File: config.mk
export PLATFORM = asap7
export DESIGN_NAME = mod241_accum_flat
export DESIGN_NICKNAME = d
export VERILOG_FILES = /design/src/rtl/mod241_pkg.sv /design/src/rtl/mod241_accum_if.sv /design/src/rtl/mod241_add.sv /design/src/rtl/mod241_accum.sv /design/src/flat_wrapper.sv
export SDC_FILE = /design/constraint.sdc
export NUM_CORES = 1
export LEC_CHECK = 0
export BUFFER_PORTS_ARGS = -buffer_cell BUFx4_ASAP7_75t_R
export CAP_MARGIN = 20
export CORE_ASPECT_RATIO = 0.8
export CORE_MARGIN = 3
export CORE_UTILIZATION = 50
export CORNER = TC
export CTS_BUF_LIST = BUFx8_ASAP7_75t_R
export DETAILED_ROUTE_END_ITERATION = 6
export GPL_TIMING_DRIVEN = 0
export HOLD_SLACK_MARGIN = 15.0
export PLACE_DENSITY = 0.71
export SYNTH_ARGS = -nofsm -noshare
export SYNTH_HDL_FRONTEND = slang
export SYNTH_SLANG_ARGS = --single-unit
File: constraint.sdc
# times in ps, capacitances in fF
create_clock -name clk -period 1285 [get_ports clk]
set_input_delay 257 -clock clk [delete_from_list [all_inputs] [get_ports clk]]
set_output_delay 257 -clock clk [all_outputs]
set_load 1 [all_outputs]
File: src/rtl/mod241_pkg.sv
// Shared constants, types and the input pre-reduction helper for the mod-241 accumulator.
package mod241_pkg;

  localparam int unsigned MOD   = 241;
  localparam int unsigned RES_W = 8;

  typedef logic [RES_W-1:0] residue_t;

  typedef enum logic [1:0] {
    IDLE = 2'd0,
    ACC  = 2'd1,
    DONE = 2'd2
  } state_e;

  // Folds an out-of-range byte (241..255) back into 0..14.
  function automatic residue_t mod241_reduce(input residue_t x);
    residue_t r;
    if (x >= 8'd241) begin
      r = x - 8'd241;
    end else begin
      r = x;
    end
    return r;
  endfunction

endpackage

File: src/rtl/mod241_accum_if.sv
// Term-in / product-out handshake bundle for mod241_accum.
interface mod241_accum_if;
  import mod241_pkg::*;

  logic     in_valid;
  logic     in_ready;
  residue_t in_data;
  logic     in_last;
  logic     out_valid;
  logic     out_ready;
  residue_t out_data;
  logic     out_ovf;

  modport master (
    output in_valid, in_data, in_last, out_ready,
    input  in_ready, out_valid, out_data, out_ovf
  );

  modport slave (
    input  in_valid, in_data, in_last, out_ready,
    output in_ready, out_valid, out_data, out_ovf
  );

endinterface

File: src/rtl/mod241_add.sv
// Combinational modular add: two residues in 0..240 give a residue in 0..240.
module mod241_add
  import mod241_pkg::*;
(
  input  residue_t a_i,
  input  residue_t b_i,
  output residue_t sum_o
);

  logic [8:0] raw_s;
  logic [8:0] sub_s;

  // One conditional subtract suffices because both operands are already below 241.
  always_comb begin
    raw_s = {1'b0, a_i} + {1'b0, b_i};
    sub_s = raw_s - 9'd241;
    if (raw_s >= 9'd241) begin
      sum_o = sub_s[7:0];
    end else begin
      sum_o = raw_s[7:0];
    end
  end

endmodule

File: src/rtl/mod241_accum.sv
// Accumulates residue terms mod 241 per product. Define MOD241_INRANGE_EN to
// pre-reduce input bytes 241..255; otherwise inputs must already be below 241.
module mod241_accum
  import mod241_pkg::*;
#(
  parameter int unsigned MAX_TERMS = 16
) (
  input  logic clk,
  input  logic rst,
  mod241_accum_if.slave acc_if
);

  localparam logic [7:0] MAX_CNT = 8'(MAX_TERMS);

  state_e     state_q, state_d;
  residue_t   acc_q, acc_d;
  logic [7:0] cnt_q, cnt_d;
  logic       ovf_q, ovf_d;

  residue_t   term_s;
  residue_t   add_a_s;
  residue_t   sum_s;
  logic [7:0] cnt_inc_s;
  logic       ready_s;
  logic       in_fire_s;
  logic       out_fire_s;

`ifdef MOD241_INRANGE_EN
  assign term_s = mod241_reduce(acc_if.in_data);
`else
  assign term_s = acc_if.in_data;
`endif

  // The first term of a product is added to zero so it is reduced the same way as later terms.
  assign add_a_s    = (state_q == ACC) ? acc_q : 8'd0;
  assign cnt_inc_s  = cnt_q + 8'd1;
  assign ready_s    = !rst && (state_q != DONE);
  assign in_fire_s  = acc_if.in_valid && ready_s;
  assign out_fire_s = (state_q == DONE) && acc_if.out_ready;

  mod241_add u_add (
    .a_i   (add_a_s),
    .b_i   (term_s),
    .sum_o (sum_s)
  );

  assign acc_if.in_ready  = ready_s;
  assign acc_if.out_valid = (state_q == DONE);
  assign acc_if.out_data  = acc_q;
  assign acc_if.out_ovf   = ovf_q;

  // Next-state, accumulator, term counter and overflow flag.
  always_comb begin
    state_d = state_q;
    acc_d   = acc_q;
    cnt_d   = cnt_q;
    ovf_d   = ovf_q;
    case (state_q)
      IDLE: begin
        if (in_fire_s) begin
          acc_d   = sum_s;
          cnt_d   = 8'd1;
          ovf_d   = 1'b0;
          state_d = acc_if.in_last ? DONE : ACC;
        end else begin
          state_d = IDLE;
        end
      end
      ACC: begin
        if (in_fire_s) begin
          acc_d = sum_s;
          cnt_d = cnt_inc_s;
          if (acc_if.in_last) begin
            ovf_d   = 1'b0;
            state_d = DONE;
          end else if (cnt_inc_s == MAX_CNT) begin
            ovf_d   = 1'b1;
            state_d = DONE;
          end else begin
            state_d = ACC;
          end
        end else begin
          state_d = ACC;
        end
      end
      DONE: begin
        if (out_fire_s) begin
          cnt_d   = 8'd0;
          state_d = IDLE;
        end else begin
          state_d = DONE;
        end
      end
      default: begin
        state_d = IDLE;
      end
    endcase
  end

  // State and datapath registers.
  always_ff @(posedge clk or posedge rst) begin
    if (rst) begin
      state_q <= IDLE;
      acc_q   <= 8'd0;
      cnt_q   <= 8'd0;
      ovf_q   <= 1'b0;
    end else begin
      state_q <= state_d;
      acc_q   <= acc_d;
      cnt_q   <= cnt_d;
      ovf_q   <= ovf_d;
    end
  end

endmodule
File: src/flat_wrapper.sv
// flat-port wrapper written by rule: the top's interface ports become plain ports
module mod241_accum_flat import mod241_pkg::*;
#(
  parameter int unsigned MAX_TERMS = 16
)
  (clk, rst, acc_if_in_valid, acc_if_in_data, acc_if_in_last, acc_if_out_ready, acc_if_in_ready, acc_if_out_valid, acc_if_out_data, acc_if_out_ovf);
  mod241_accum_if acc_if_i ();
  input  logic clk;
  input  logic rst;
  input wire logic [$bits(acc_if_i.in_valid)-1:0] acc_if_in_valid;
  input wire logic [$bits(acc_if_i.in_data)-1:0] acc_if_in_data;
  input wire logic [$bits(acc_if_i.in_last)-1:0] acc_if_in_last;
  input wire logic [$bits(acc_if_i.out_ready)-1:0] acc_if_out_ready;
  output wire logic [$bits(acc_if_i.in_ready)-1:0] acc_if_in_ready;
  output wire logic [$bits(acc_if_i.out_valid)-1:0] acc_if_out_valid;
  output wire logic [$bits(acc_if_i.out_data)-1:0] acc_if_out_data;
  output wire logic [$bits(acc_if_i.out_ovf)-1:0] acc_if_out_ovf;
  assign acc_if_i.in_valid = acc_if_in_valid;
  assign acc_if_i.in_data = acc_if_in_data;
  assign acc_if_i.in_last = acc_if_in_last;
  assign acc_if_i.out_ready = acc_if_out_ready;
  assign acc_if_in_ready = acc_if_i.in_ready;
  assign acc_if_out_valid = acc_if_i.out_valid;
  assign acc_if_out_data = acc_if_i.out_data;
  assign acc_if_out_ovf = acc_if_i.out_ovf;
  mod241_accum #(.MAX_TERMS(MAX_TERMS)) u_core (.clk(clk), .rst(rst), .acc_if(acc_if_i));
endmodule
### Word level (Yosys, flattened, before mapping)

Index checks and enable logic that the tools add are counted.
Widths: inputs -> output; s select.

| word-level totals | value |
|---|---|
| flip-flop bits (word level) | 19 |
| bits of input ports | 13 |
| word-level logic and storage cells | 45 |

| cells by class | value |
|---|---|
| add/subtract/negate cells | 3 |
| magnitude comparators | 1 |
| equality and inequality tests | 8 |
| multiplexer cells | 18 |
| reductions and logical operators | 11 |

Operators by type and width:

| kind | count |
|---|---|
| $mux 8 | 5 |
| $pmux 8 s3 | 1 |
| $mux 2 | 6 |
| $add 8x8->9 | 1 |
| $ge 9x8->1 const B | 1 |
| $add 8x1->8 const B | 1 |
| $eq 8x5->1 const B | 1 |
| $reduce_and 4->1 | 2 |
| $sub 8x8->8 const B | 1 |
| $ne 2x1->1 const B | 3 |
| $pmux 2 s3 | 1 |
| $mux 1 | 4 |
| $logic_and 1x1->1 | 3 |
| $ne 3x3->1 const B | 1 |
| $reduce_bool 3->1 | 1 |
| $eq 2x1->1 const B | 1 |
| $eq 2x2->1 const B | 1 |
| $logic_not 2->1 | 1 |
| $ne 2x2->1 const B | 1 |
| $pmux 1 s2 | 1 |
| $reduce_and 2->1 | 1 |
| $reduce_bool 2->1 | 1 |
| $reduce_or 2->1 | 1 |
| $logic_not 1->1 | 1 |

### Logic depth before layout (Yosys ltp)

Gate-level depths: netlist of run 1.

| depth | value |
|---|---|
| depth after elaboration | 6 |
| gate-level depth with buffers | 16 |
| gate-level depth less buffers | 13 |

### Hierarchy

Synthesis of run 1 repeated with hierarchy kept, for this count alone.

| second synthesis, totals | value |
|---|---|
| cells, all modules | 196 |
| area, all modules | 24.961 µm² |

By module, submodules not included:

| module | instances | cells an instance | area each (µm²) |
|---|---|---|---|
| mod241_accum | 1 | 112 | 15.076 |
| mod241_add | 1 | 84 | 9.885 |

### Worst setup path before layout of run 1

OpenSTA, ideal clock, no wires.

| timing | value |
|---|---|
| path kind | input -> register |
| start | in acc_if_in_data[0] |
| end | reg u_core.acc_q[5], in the netlist u_core.acc_if.out_data[5] |
| arrival | 565.9 ps |
| data required time | 1257.4 ps |
| path slack | 691.5 ps |
| cell stages on the path | 11 |
| path buffers | 0 |
| cell sequence | AND3x1 FAx1 NOR2x1 AO32x1 OA31x2 AO21x1 XOR2x2 NOR3x2 AO31x2 AO221x1 OAI21x1 |

| between the ends | value |
|---|---|
| cells in the longest elaborated chain, start to end | 3 |
| elaborated cells between the ends (all ways) | 4 |
| those cells by class | 2 x add/sub; 1 x order compare; 1 x mux |

RTL lines:

| element | RTL line | text |
|---|---|---|
| start: declaration | flat_wrapper.sv:11 | `input wire logic [$bits(acc_if_i.in_data)-1:0] acc_if_in_data;` |
| $add 8x8->9 * | mod241_add.sv:15 | `raw_s = {1'b0, a_i} + {1'b0, b_i};` |
| $sub 8x8->8 or $ge 9x8->1 (tied branches) | mod241_add.sv:16, mod241_add.sv:17 |  |
| $mux 8 * | mod241_add.sv:17 | `if (raw_s >= 9'd241) begin` |
| end signal: assignment | mod241_accum.sv:104 | `acc_q <= 8'd0;` |
| end signal: assignment | mod241_accum.sv:109 | `acc_q <= acc_d;` |
| end: declaration | mod241_accum.sv:16 | `residue_t acc_q, acc_d;` |

Mark *: on every way between the ends. The rest lies on a longest branch, timed or not.
A chain may end at the register's enable or synchronous reset.

### Final worst setup path of run 1

| timing | value |
|---|---|
| start | in acc_if_in_data[0] |
| end | reg u_core.acc_q[3], in the netlist u_core.acc_if.out_data[3] |

The elaborated chain is that of the path after synthesis.

==> results of run 1 <==
[stage by stage]
step                       util  total power (W)
after floorplan               -        0.0000967
after global placement    0.606         0.000111
after detailed placement  0.606         0.000111
after CTS                 0.616         0.000125
after global routing      0.616         0.000130
final                     0.616         0.000125
[how the worst min path moves through the flow]
stage / to / depth (start not counted)
4_1_cts: u_core.cnt_q[2]$_DFFE_PP0P_ / 1
5_1_grt: u_core.cnt_q[2]$_DFFE_PP0P_ / 1
3_5_place_dp: u_core.cnt_q[2]$_DFFE_PP0P_ / 1
6_report: u_core.cnt_q[2]$_DFFE_PP0P_ / 1
2_1_floorplan: u_core.cnt_q[2]$_DFFE_PP0P_ / 1
3_3_place_gp: u_core.cnt_q[2]$_DFFE_PP0P_ / 1
[worst max-delay path, cell delays in order]
cell and delay, ps:
BUFx4 23, AND3x1 20, FAx1 46, NOR2x1 20, AO32x1 35, OA31x2 31, AO21x1 27, XOR2x2 36
NOR3x2 20, AO31x2 43, AND3x1 32, OA31x2 27
[layer usage]
layer,vias up,GRT usage
M7,-,0
M6,0,0
M5,0,0.0106
M4,12,0.0157
M3,94,0.0661
M2,1164,0.0917
M1,824,-
[power groups by stage]
| stage | combinational, W | sequential [W] | clock (W) |
|---|---|---|---|
| floorplan | 0.0000691 | 0.0000276 | 0 |
| global placement | 0.0000824 | 0.0000285 | 0 |
| detailed placement | 0.0000828 | 0.0000285 | 0 |
| CTS | 0.0000831 | 0.0000282 | 0.0000141 |
| global route | 0.0000866 | 0.0000287 | 0.0000145 |
| finish | 0.0000826 | 0.0000281 | 0.0000139 |
[cells in the mapped netlist, drive strengths merged]
cell type / instances
AND3: 16
AO221: 2
INV: 24
OR3: 12
AND4: 7
AOI21: 6
AO31: 5
AO21: 10
XOR2: 4
AND5: 1
OA211: 5
TIEHI: 1
AOI211: 2
AO32: 3
NAND3: 2
OR2: 6
NOR3: 2
AOI22: 1
XNOR2: 10
OAI22: 1
NOR2: 12
OA31: 4
MAJ: 2
AO211: 1
FA: 1
OA21: 13
OR4: 3
NAND2: 5
OAI21: 10
OR5: 2
BUF: 10
AND2: 11
AOI221: 1
DFFASRHQN: 19
[cell families (layout without fill, tap and decap cells)]
family / count (synthesis) / count (layout) / synth area share
AO/OA/AOI/OAI: 64 / 64 / 0.296
XOR/XNOR: 14 / 14 / 0.0806
adder cells (fa/ha/maj): 3 / 3 / 0.0164
buffers and inverters: 34 / 60 / 0.0841
flip-flops: 19 / 19 / 0.253
other: 1 / 19 / 0.00154
AND/OR/NAND/NOR: 79 / 79 / 0.268
[flip-flops by register name (all words and copies together), names as in the netlist]
register,flops
u_core.cnt_q,8
u_core.state_q,2
u_core.acc_if.out_data,8
u_core.acc_if.out_ovf,1
[cell type report]
| class | instances | share of cell area |
|---|---|---|
| multi-input combinational | 160 | 0.562 |
| sequential | 19 | 0.215 |
| timing repair buffer | 22 | 0.0672 |
| tap | 48 | 0.0419 |
| inverter | 24 | 0.0366 |
| buffer | 10 | 0.0349 |
| tie | 19 | 0.0249 |
| clock buffer | 3 | 0.0157 |
| clock inverter | 1 | 0.00174 |
==> summary.md, run 1 <==
| Metric | Value |
|---|---|
| Status | `finished, final reports clean` |
| Setup repair bufs after CTS | `0` |
| Row count | `24` |
| Logic pwr share | `0.663` |
| Die X | `14.4 µm` |
| Reg2Reg Launch Point | `u_core.state_q[1]$_DFF_PP0_` |
| Worst R2R Setup Slack | `731 ps` |
| Yosys top cell area share | `0.253` |
| Final setup margin | `690 ps` |
| Worst-Margin Slew | `171 ps` |
| Routed via count | `2094` |
| Worst r2r path cells | `14` |
| Most common cell after layout, fill and taps aside | `BUFx4` |
| CP max FO | `10` |
| CTS resizes | `0` |
| HP Class | `flip-flop to flip-flop` |
| CTS Buf Count | `3` |
| Max Freq | `1.68 GHz` |
| Layout cell share with drive strength beyond 1 | `0.399` |
| Critical Path Sink | `u_core.acc_if.out_data[3]$_DFFE_PP0P_` |
| Crit path capture type | `flip-flop` |
| Register clock-pin slew on the reported worst setup and hold paths | `15 ps` |
| IO buf count | `22` |
| Cells taking the most area after synthesis | `DFFASRHQNx1, OA21x2, AND3x1, AO31x2, OAI21x1` |
| Slew headroom | `0.466` |
| Routed len/inst | `1.90 µm` |
| Setup crit start | `acc_if_in_data[0]` |
| First-pass GRT wire length | `927 µm` |
| Clock power share | `0.111` |
| Clock sink count | `19` |
| Syn_area_per_cell | `0.133 µm²` |
| Root Driver | `BUFx8` |
| Worst r2r dst | `u_core.acc_if.out_data[3]$_DFFE_PP0P_` |
| Post-synthesis cell type count | `45` |
| Final instance area | `33.4 µm²` |
| Sw Share | `0.424` |
| Flops & latches, synth | `19` |
| Fin crit period | `595 ps` |
| # IOs | `24` |
| Seq pwr share | `0.226` |
| Area grow syn2layout | `17.7%` |
| Fin. max-slew vios | `0` |
| Final hold violations | `0` |
| Worst VDD drop | `0.000863 V` |
| Worst path required time | `1313 ps` |
| Layout Cells excl Fill | `306` |
| Area occupied by multi-input gates | `18.8 µm²` |
| Initial core utilization | `0.524` |
| DRC viols | `0` |
| ANT cells | `0` |
| Worst-Skew Late Latency | `45 ps` |
| Die area | `184 µm²` |
| Synthesized area | `28.4 µm²` |
| Register area share after synthesis | `0.253` |
| DR top layer | `M5` |
| Syn. warnings | `1` |
| Total of max-cap violations | `0` |
| Die Y | `12.7 µm` |
| Cell Area, Placed | `32.8 µm²` |
| H-tree levels | `1` |
| Total track usage | `0.0378` |
| Routed length on M4 | `58 µm` |
| Synth Instances | `214` |
| M3 wire length | `254 µm` |
| Leakage dissipation | `24.4 nW` |
| DRT Pass-1 Iters | `4` |
| Vias per inst | `6.84` |
| Area leader, netlist | `DFFASRHQNx1` |
| Hold Crit Start | `u_core.cnt_q[2]$_DFFE_PP0P_` |
| Vias in the first global route | `1882` |
| Routed WL | `580 µm` |
| WL M2 | `253 µm` |
| Fillers | `320` |
| FF+latch area | `7.20 µm²` |
| Largest net degree at the start of global routing | `21` |
| Unrepaired setup endpoints after global routing | `false` |
| GR Overflow Total | `0` |
| Setup violators final | `0` |
| Pint | `0.0000718 W` |
| Place WS | `641 ps` |
| Final period util | `0.463` |
| Nets | `273` |
| Gpl congestion | `0.543` |
| PwrDens | `3730 nW/µm²` |
| Critical Setup Path Class | `primary input to flip-flop` |
| CTS tree | `built` |
| Commonest non-fill, non-tap cells in the layout | `BUFx4, INVx1, DFFASRHQNx1, TIEHIx1, AND3x1` |
| Dpl cells | `302` |
| Iter 0 DRT Violations | `68` |
| Hold buffers post-CTS | `0` |
| Setup tns final | `0 ps` |
| Arrival time of the worst setup path | `623 ps` |
| Setup Skew | `2.20 ps` |
| Hold_ws | `59.5 ps` |
| Final antenna-violating net count | `0` |
| Switching power | `0.0000528 W` |
| Final HPWL DP | `465 µm` |
| Startpoint Class | `primary input` |
| Core Box Area | `54.2 µm²` |
| CTS Buffer Depth | `2` |
No activity file was read; power rests on OpenSTA's default activity.
==> run 2, diff against run 1 <==
Settings changed: ABC_AREA set to 1, PLACE_DENSITY 0.71 to 0.74.
Clock period 1285 ps to 510 ps, I/O delays scaled along.
==> run 2 against run 1 <==
  * Synthesized cell count is 3.3% higher
  * Synthesized area fell by 3.6%
  * Sequential share of layout area is 0.66 points higher
  * Die area is 2.0% lower
  * Final cell count grew 2.0%
  * Combinational power rose to 3.2 times the previous value
==> summary.md, run 2 <==
| Metric | Value |
|---|---|
| Unrepaired setup endpoints after global routing | `false` |
| Clock sink count | `19 (unchanged)` |
| Iter 0 DRT Violations | `56 (-18%)` |
| CTS tree | `built` |
| Area grow syn2layout | `18.4%` |
| Post-synthesis cell type count | `33 (-27%)` |
| Final instance area | `32.4 µm² (-3.0%)` |
| Total track usage | `0.0353 (-0.00253)` |
| FF+latch area | `7.20 µm² (unchanged)` |
| Worst r2r path cells | `13 (-1)` |
| Setup repair bufs after CTS | `0 (unchanged)` |
| Largest net degree at the start of global routing | `20 (-4.8%)` |
| Vias per inst | `6.13 (-10%)` |
| IO buf count | `23 (+4.5%)` |
| Vias in the first global route | `1782 (-5.3%)` |
| Die area | `180 µm² (-2.0%)` |
| Final HPWL DP | `432 µm (-7.0%)` |
| Gpl congestion | `0.540 (-0.53%)` |
| Yosys top cell area share | `0.263 (+0.00944)` |
| Flops & latches, synth | `19 (unchanged)` |
| Place WS | `21.8 ps (-619 ps)` |
| Total of max-cap violations | `0 (unchanged)` |
| Synth Instances | `221 (+3.3%)` |
| Routed len/inst | `1.65 µm (-13%)` |
| Hold Crit Start | `u_core.acc_if.out_data[7]$_DFFE_PP0P_` |
| DRC viols | `0 (unchanged)` |
| Register area share after synthesis | `0.263 (+0.00944)` |
| Initial core utilization | `0.537 (+0.0136)` |
| Status | `finished, final reports clean` |
| GR Overflow Total | `0 (unchanged)` |
| Slew headroom | `0.499 (+0.0329)` |
| Final antenna-violating net count | `0 (unchanged)` |
| Routed length on M4 | `42 µm (-28%)` |
| Total Power | `0.000375 W (+200%)` |
| Routed WL | `515 µm (-11%)` |
| Area occupied by multi-input gates | `17.5 µm² (-6.6%)` |
| Worst-Margin Slew | `160 ps (-10.5 ps)` |
| Worst VDD drop | `0.00405 V (+370%)` |
| CTS resizes | `0 (unchanged)` |
| Core Box Area | `51.0 µm² (-6.0%)` |
| Setup tns final | `0 ps (unchanged)` |
| Setup Skew | `1.76 ps (-0.442 ps)` |
| Final hold violations | `0 (unchanged)` |
| Count leader, synth | `INVx1` |
| Row count | `23 (-4.2%)` |
| Cell Area, Placed | `31.9 µm² (-3.0%)` |
| Fin crit period | `490 ps` |
| CTS Buffer Depth | `2 (unchanged)` |
| Critical Setup Path Class | `flip-flop to flip-flop` |
| Leakage dissipation | `23.3 nW (-4.3%)` |
| Hold buffers post-CTS | `0 (unchanged)` |
| Hold endpoint | `u_core.acc_if.out_data[7]$_DFFE_PP0P_` |
| Synthesized area | `27.4 µm² (-3.6%)` |
| Max Freq | `2.04 GHz` |
| Worst path required time | `536 ps (-776 ps)` |
| PwrDens | `11600 nW/µm² (+210%)` |
| Crit path capture type | `flip-flop` |
| # IOs | `24 (unchanged)` |
| M3 wire length | `223 µm (-12%)` |
| Worst r2r dst | `u_core.acc_if.out_data[1]$_DFFE_PP0P_` |
| ANT cells | `0 (unchanged)` |
| Die Y | `12.6 µm (-0.96%)` |
| Final setup margin | `20.2 ps (-670 ps)` |
| Layout cell share with drive strength beyond 1 | `0.293 (-0.106)` |
| Arrival time of the worst setup path | `516 ps (-107 ps)` |
| HP Class | `flip-flop to flip-flop` |
| Final period util | `0.960` |
| Commonest non-fill, non-tap cells in the layout | `INVx1, OAI21x1, BUFx4` |
| Hold Path Stages | `1 (unchanged)` |
| WL M2 | `227 µm (-10%)` |
| Syn_area_per_cell | `0.124 µm² (-6.6%)` |
| CP max FO | `10 (unchanged)` |
| First-pass GRT wire length | `858 µm (-7.4%)` |
| Most used DFF post-synth | `DFFASRHQNx1` |
| Hold_ws | `62.8 ps (+3.25 ps)` |
| Worst-Skew Late Latency | `45 ps (about the same)` |
| Cells taking the most area after synthesis | `DFFASRHQNx1, OAI21x1, XOR2x2, INVx1, AOI21x1` |
| H-tree levels | `1 (unchanged)` |
| Reg2Reg Launch Point | `u_core.state_q[0]$_DFF_PP0_` |
| CTS Buf Count | `3 (unchanged)` |
| Die X | `14.3 µm (-1.1%)` |
| FFs w/ async S/R, synth | `1.00 (unchanged)` |
| Syn. warnings | `1 (unchanged)` |
| Root Driver | `BUFx8` |
| Fillers | `284 (-11%)` |
| Nets | `281 (+2.9%)` |
| Register clock-pin slew on the reported worst setup and hold paths | `15 ps (about the same)` |
| Area leader, netlist | `DFFASRHQNx1` |
| Startpoint Class | `flip-flop` |
| Most common cell after layout, fill and taps aside | `INVx1` |
| DRT Pass-1 Iters | `3 (-1)` |
| Fin. max-slew vios | `0 (unchanged)` |
| Routed via count | `1914 (-8.6%)` |
| Setup violators final | `0 (unchanged)` |
| Post-synth top cells | `INVx1, OAI21x1, DFFASRHQNx1, AND2x2, NOR2x1` |
| Worst R2R Setup Slack | `20 ps (-711 ps)` |
run 2: stage by stage:
stage,instances,utilization
after floorplan,239,-
after global placement,308,0.625
after detailed placement,308,0.625
after CTS,312,0.636
after global routing,312,0.636
final,312,0.636
run 2: power breakdown:
group          internal (W)  total [W]  switching (W)
Combinational      0.000116   0.000265       0.000148
Sequential        0.0000590  0.0000763      0.0000174
Clock             0.0000204  0.0000342      0.0000138
Total              0.000196   0.000375       0.000179
run 2: worst max-delay path by stage:
stage,start,to,slack (ps),depth (start not counted)
after global placement,u_core.state_q[0]$_DFF_PP0_,u_core.acc_if.out_data[0]$_DFFE_PP0P_,26,13
after global routing,u_core.state_q[0]$_DFF_PP0_,u_core.acc_if.out_data[1]$_DFFE_PP0P_,4,13
after detailed placement,u_core.state_q[0]$_DFF_PP0_,u_core.acc_if.out_data[1]$_DFFE_PP0P_,22,13
after floorplan,u_core.state_q[0]$_DFF_PP0_,u_core.acc_if.out_data[0]$_DFFE_PP0P_,65,13
final,u_core.state_q[0]$_DFF_PP0_,u_core.acc_if.out_data[1]$_DFFE_PP0P_,20,13
after CTS,u_core.state_q[0]$_DFF_PP0_,u_core.acc_if.out_data[1]$_DFFE_PP0P_,21,13
run 2: kinds of logic after synthesis:
kind of cell    Yosys count  synth area share
compound gates           68             0.282
xor+xnor                 16            0.0942
fa+ha+maj                 1           0.00745
buf+inv                  49            0.0953
flops                    19             0.263
other cells               1           0.00160
simple gates             67             0.257
run 2: area by class of cell:
cell class / count / area share
multi-input combinational: 152 / 0.541
timing repair buffer: 23 / 0.0724
tap: 46 / 0.0413
buffer: 5 / 0.0184
clock buffer: 3 / 0.0162
tie: 19 / 0.0256
sequential: 19 / 0.222
clock inverter: 1 / 0.00135
inverter: 44 / 0.0620
run 2: routing by layer:
metal	vias up	GRT usage	share of wire
M2	1043	0.0900	0.44
M1	776	-	-
M5	0	0.00987	0.043
M4	17	0.0133	0.082
M6	0	0	0
M7	-	0	0
M3	78	0.0589	0.43
run 2: critical path, cell delays in order (launching register included):
cell	delay, ps
DFFASRHQNx1	91
INVx5	24
NAND2x2	14
BUFx6f	26
NOR3x2	20
FAx1	89
NAND2x1	43
NOR2x1	31
AOI21x1	35
NAND2x2	19
OAI21x1	20
BUFx6f	26
OAI21x1	13
OAI21x1	15
==> run 3, diff against run 2 <==
Settings changed: CTS_BUF_LIST BUFx8_ASAP7_75t_R to not set.
==> run 3 against run 2 <==
  * Sequential power is 0.5% lower
  * Via count is 1.2% higher
  * Worst hold slack worse by 1.1 ps
  * Sequential share of layout area is 0.070 points higher
  * Clock skew is 2.4 ps higher
  * Critical path depth is 2 higher
  * Final area is 0.31% lower
  * Wire length is 0.58% higher
  * First-iteration DRC count is 16% lower
  * Largest cell class unchanged
==> summary.md, run 3 (synthesized netlist as in run 2, its figures left out) <==
| Metric | Value |
|---|---|
| Arrival time of the worst setup path | `489 ps (-27 ps)` |
| IO buf count | `23 (unchanged)` |
| PwrDens | `11300 nW/µm² (-2.1%)` |
| Worst r2r path cells | `15 (+2)` |
| Worst-Margin Slew | `161 ps (+0.533 ps)` |
| DR top layer | `M5` |
| HP Class | `flip-flop to flip-flop` |
| Most common cell after layout, fill and taps aside | `INVx1` |
| Area grow syn2layout | `18.0%` |
| Register clock-pin slew on the reported worst setup and hold paths | `32 ps (+17 ps)` |
| Worst R2R Setup Slack | `48 ps (+28 ps)` |
| Vias per inst | `6.17 (+0.56%)` |
| Total of max-cap violations | `0 (unchanged)` |
| Fin. max-slew vios | `0 (unchanged)` |
| Routed via count | `1937 (+1.2%)` |
| Total track usage | `0.0350 (-0.000297)` |
| GR Overflow Total | `0 (unchanged)` |
| WL M2 | `233 µm (+2.6%)` |
| DRT Pass-1 Iters | `3 (unchanged)` |
| Gpl congestion | `0.540 (unchanged)` |
| Die X | `14.3 µm (unchanged)` |
| Slowest-stage cell, CP | `DFFASRHQNx1` |
| Die area | `180 µm² (unchanged)` |
| Worst path required time | `537 ps (about the same)` |
| Worst-Skew Late Latency | `46 ps (about the same)` |
| Vias in the first global route | `1776 (-0.34%)` |
| Final HPWL DP | `432 µm (unchanged)` |
| Routed WL | `518 µm (+0.58%)` |
| Routed len/inst | `1.65 µm (about the same)` |
| Final period util | `0.906 (-0.0545)` |
| CTS Buffer Depth | `2 (unchanged)` |
| Sw Share | `0.491 (+0.0128)` |
| Routed length on M4 | `38 µm (-9.5%)` |
| Core Box Area | `51.0 µm² (unchanged)` |
| Die Y | `12.6 µm (unchanged)` |
| CP max stage delay | `94 ps (+4 ps)` |
| Logic pwr share | `0.735 (+0.030)` |
| Hold Crit Start | `u_core.acc_if.out_data[7]$_DFFE_PP0P_` |
| CTS Buf Count | `3 (unchanged)` |
| Critical Setup Path Class | `flip-flop to flip-flop` |
| Cell Area, Placed | `31.9 µm² (unchanged)` |
| Final instance area | `32.3 µm² (-0.31%)` |
| Iter 0 DRT Violations | `47 (-16%)` |
| Status | `finished, final reports clean` |
| Root Driver | `BUFx2` |
| M3 wire length | `224 µm (+0.45%)` |
| Initial core utilization | `0.537 (unchanged)` |
| Startpoint Class | `flip-flop` |
| Setup Skew | `4.19 ps (+2.43 ps)` |
| Seq pwr share | `0.207 (+0.003)` |
| Pint | `0.000186 W (-4.8%)` |
| ANT cells | `0 (unchanged)` |
| Setup tns final | `0 ps (unchanged)` |
| Max Freq | `2.16 GHz (+6.0%)` |
| Leakage dissipation | `23.1 nW (-1.1%)` |
| Clock power share | `0.058 (-0.033)` |
| DRC viols | `0 (unchanged)` |
| Setup repair bufs after CTS | `0 (unchanged)` |
| Worst VDD drop | `0.00407 V (+0.62%)` |
| First-pass GRT wire length | `853 µm (-0.58%)` |
| CTS tree | `built` |
| Switching power | `0.000180 W (+0.23%)` |
| Clock sink count | `19 (unchanged)` |
| Commonest non-fill, non-tap cells in the layout | `INVx1, OAI21x1, BUFx4` |
| CTS resizes | `0 (unchanged)` |
| Hold buffers post-CTS | `0 (unchanged)` |
| Slew headroom | `0.497 (-0.00167)` |
| Unrepaired setup endpoints after global routing | `false` |
| Setup violators final | `0 (unchanged)` |
| H-tree levels | `1 (unchanged)` |
| Hold endpoint | `u_core.acc_if.out_data[7]$_DFFE_PP0P_` |
| Hold Path Stages | `1 (unchanged)` |
| Row count | `23 (unchanged)` |
| Worst r2r dst | `u_core.acc_if.out_data[0]$_DFFE_PP0P_` |
| Layout cell share with drive strength beyond 1 | `0.302 (+0.00901)` |
| Reg2Reg Launch Point | `u_core.state_q[0]$_DFF_PP0_` |
| CP max FO | `10 (unchanged)` |
| Largest net degree at the start of global routing | `20 (unchanged)` |
| Nets | `283 (+0.71%)` |
| # IOs | `24 (unchanged)` |
| Final antenna-violating net count | `0 (unchanged)` |
| Sequence of cells on the critical path | `INVx5 -> NAND2x2 -> BUFx6f -> NOR3x2 -> FAx1 -> INVx1 -> NAND3x1 -> AOI21x1 -> XOR2x2 -> AOI21x1 -> NAND2x2 -> OAI21x1 -> BUFx6f -> XOR2x1 -> OAI21x1` |
| Final hold violations | `0 (unchanged)` |
| Fin crit period | `462 ps (-27.8 ps)` |
| Crit path capture type | `flip-flop` |
## run 3: cell count changes in the layout (fill, tap and decap cells not counted)
cell / before / now
BUFx2: 1 / 5
BUFx8: 3 / 0
BUFx3: 1 / 3
INVx1: 42 / 41
## run 3: power by group through the flow
stage               clock [W]  combinational [W]  sequential (W)
floorplan                   0           0.000226       0.0000752
detailed placement          0           0.000266       0.0000774
finish              0.0000211           0.000269       0.0000759
global route        0.0000226           0.000284       0.0000772
CTS                 0.0000216           0.000267       0.0000761
global placement            0           0.000265       0.0000774
## run 3: how the worst max path moves through the flow
| stage | startpoint | endpoint | slack (ps) | cells after the start |
|---|---|---|---|---|
| after floorplan | u_core.state_q[0]$_DFF_PP0_ | u_core.acc_if.out_data[0]$_DFFE_PP0P_ | 65 | 13 |
| after CTS | u_core.state_q[0]$_DFF_PP0_ | u_core.acc_if.out_data[1]$_DFFE_PP0P_ | 16 | 13 |
| final | u_core.state_q[0]$_DFF_PP0_ | u_core.acc_if.out_data[0]$_DFFE_PP0P_ | 48 | 15 |
| after global placement | u_core.state_q[0]$_DFF_PP0_ | u_core.acc_if.out_data[0]$_DFFE_PP0P_ | 26 | 13 |
| after global routing | u_core.state_q[0]$_DFF_PP0_ | u_core.acc_if.out_data[0]$_DFFE_PP0P_ | 29 | 15 |
| after detailed placement | u_core.state_q[0]$_DFF_PP0_ | u_core.acc_if.out_data[1]$_DFFE_PP0P_ | 22 | 13 |
## run 3: cell type report
class	count	area [µm²]
fill	282	18.6
multi-input combinational	152	17.5
sequential	19	7.20
timing repair buffer	25	2.52
inverter	44	2.01
tap	46	1.34
tie	19	0.831
buffer	5	0.598
clock buffer	4	0.292
## run 3: worst max-delay path, delay by kind of cell, from the launching register on
| family | cells | cell delay [ps] |
|---|---|---|
| XOR/XNOR | 2 | 64 |
| AO/OA/AOI/OAI | 4 | 64 |
| AND/OR/NAND/NOR | 4 | 89 |
| flip-flops | 1 | 94 |
| adder cells (fa/ha/maj) | 1 | 27 |
| buffers and inverters | 4 | 98 |
## run 3: metrics by stage
step	hold WS (ps)	total power [W]	std cells	util	worst slack [ps]
after floorplan	59.0	0.000302	239	-	65.1
after global placement	64.2	0.000342	308	0.625	25.6
after detailed placement	63.4	0.000344	308	0.625	21.8
after CTS	62.2	0.000365	312	0.631	16.4
after global routing	64.5	0.000384	314	0.634	28.5
final	61.7	0.000366	314	0.634	48.0
## run 3: per-layer routing
metal | track usage | vias to the layer above
M1 | - | 780
M2 | 0.0899 | 1061
M3 | 0.0587 | 81
M4 | 0.0133 | 15
M5 | 0.00856 | 0
M6 | 0 | 0
M7 | 0 | -
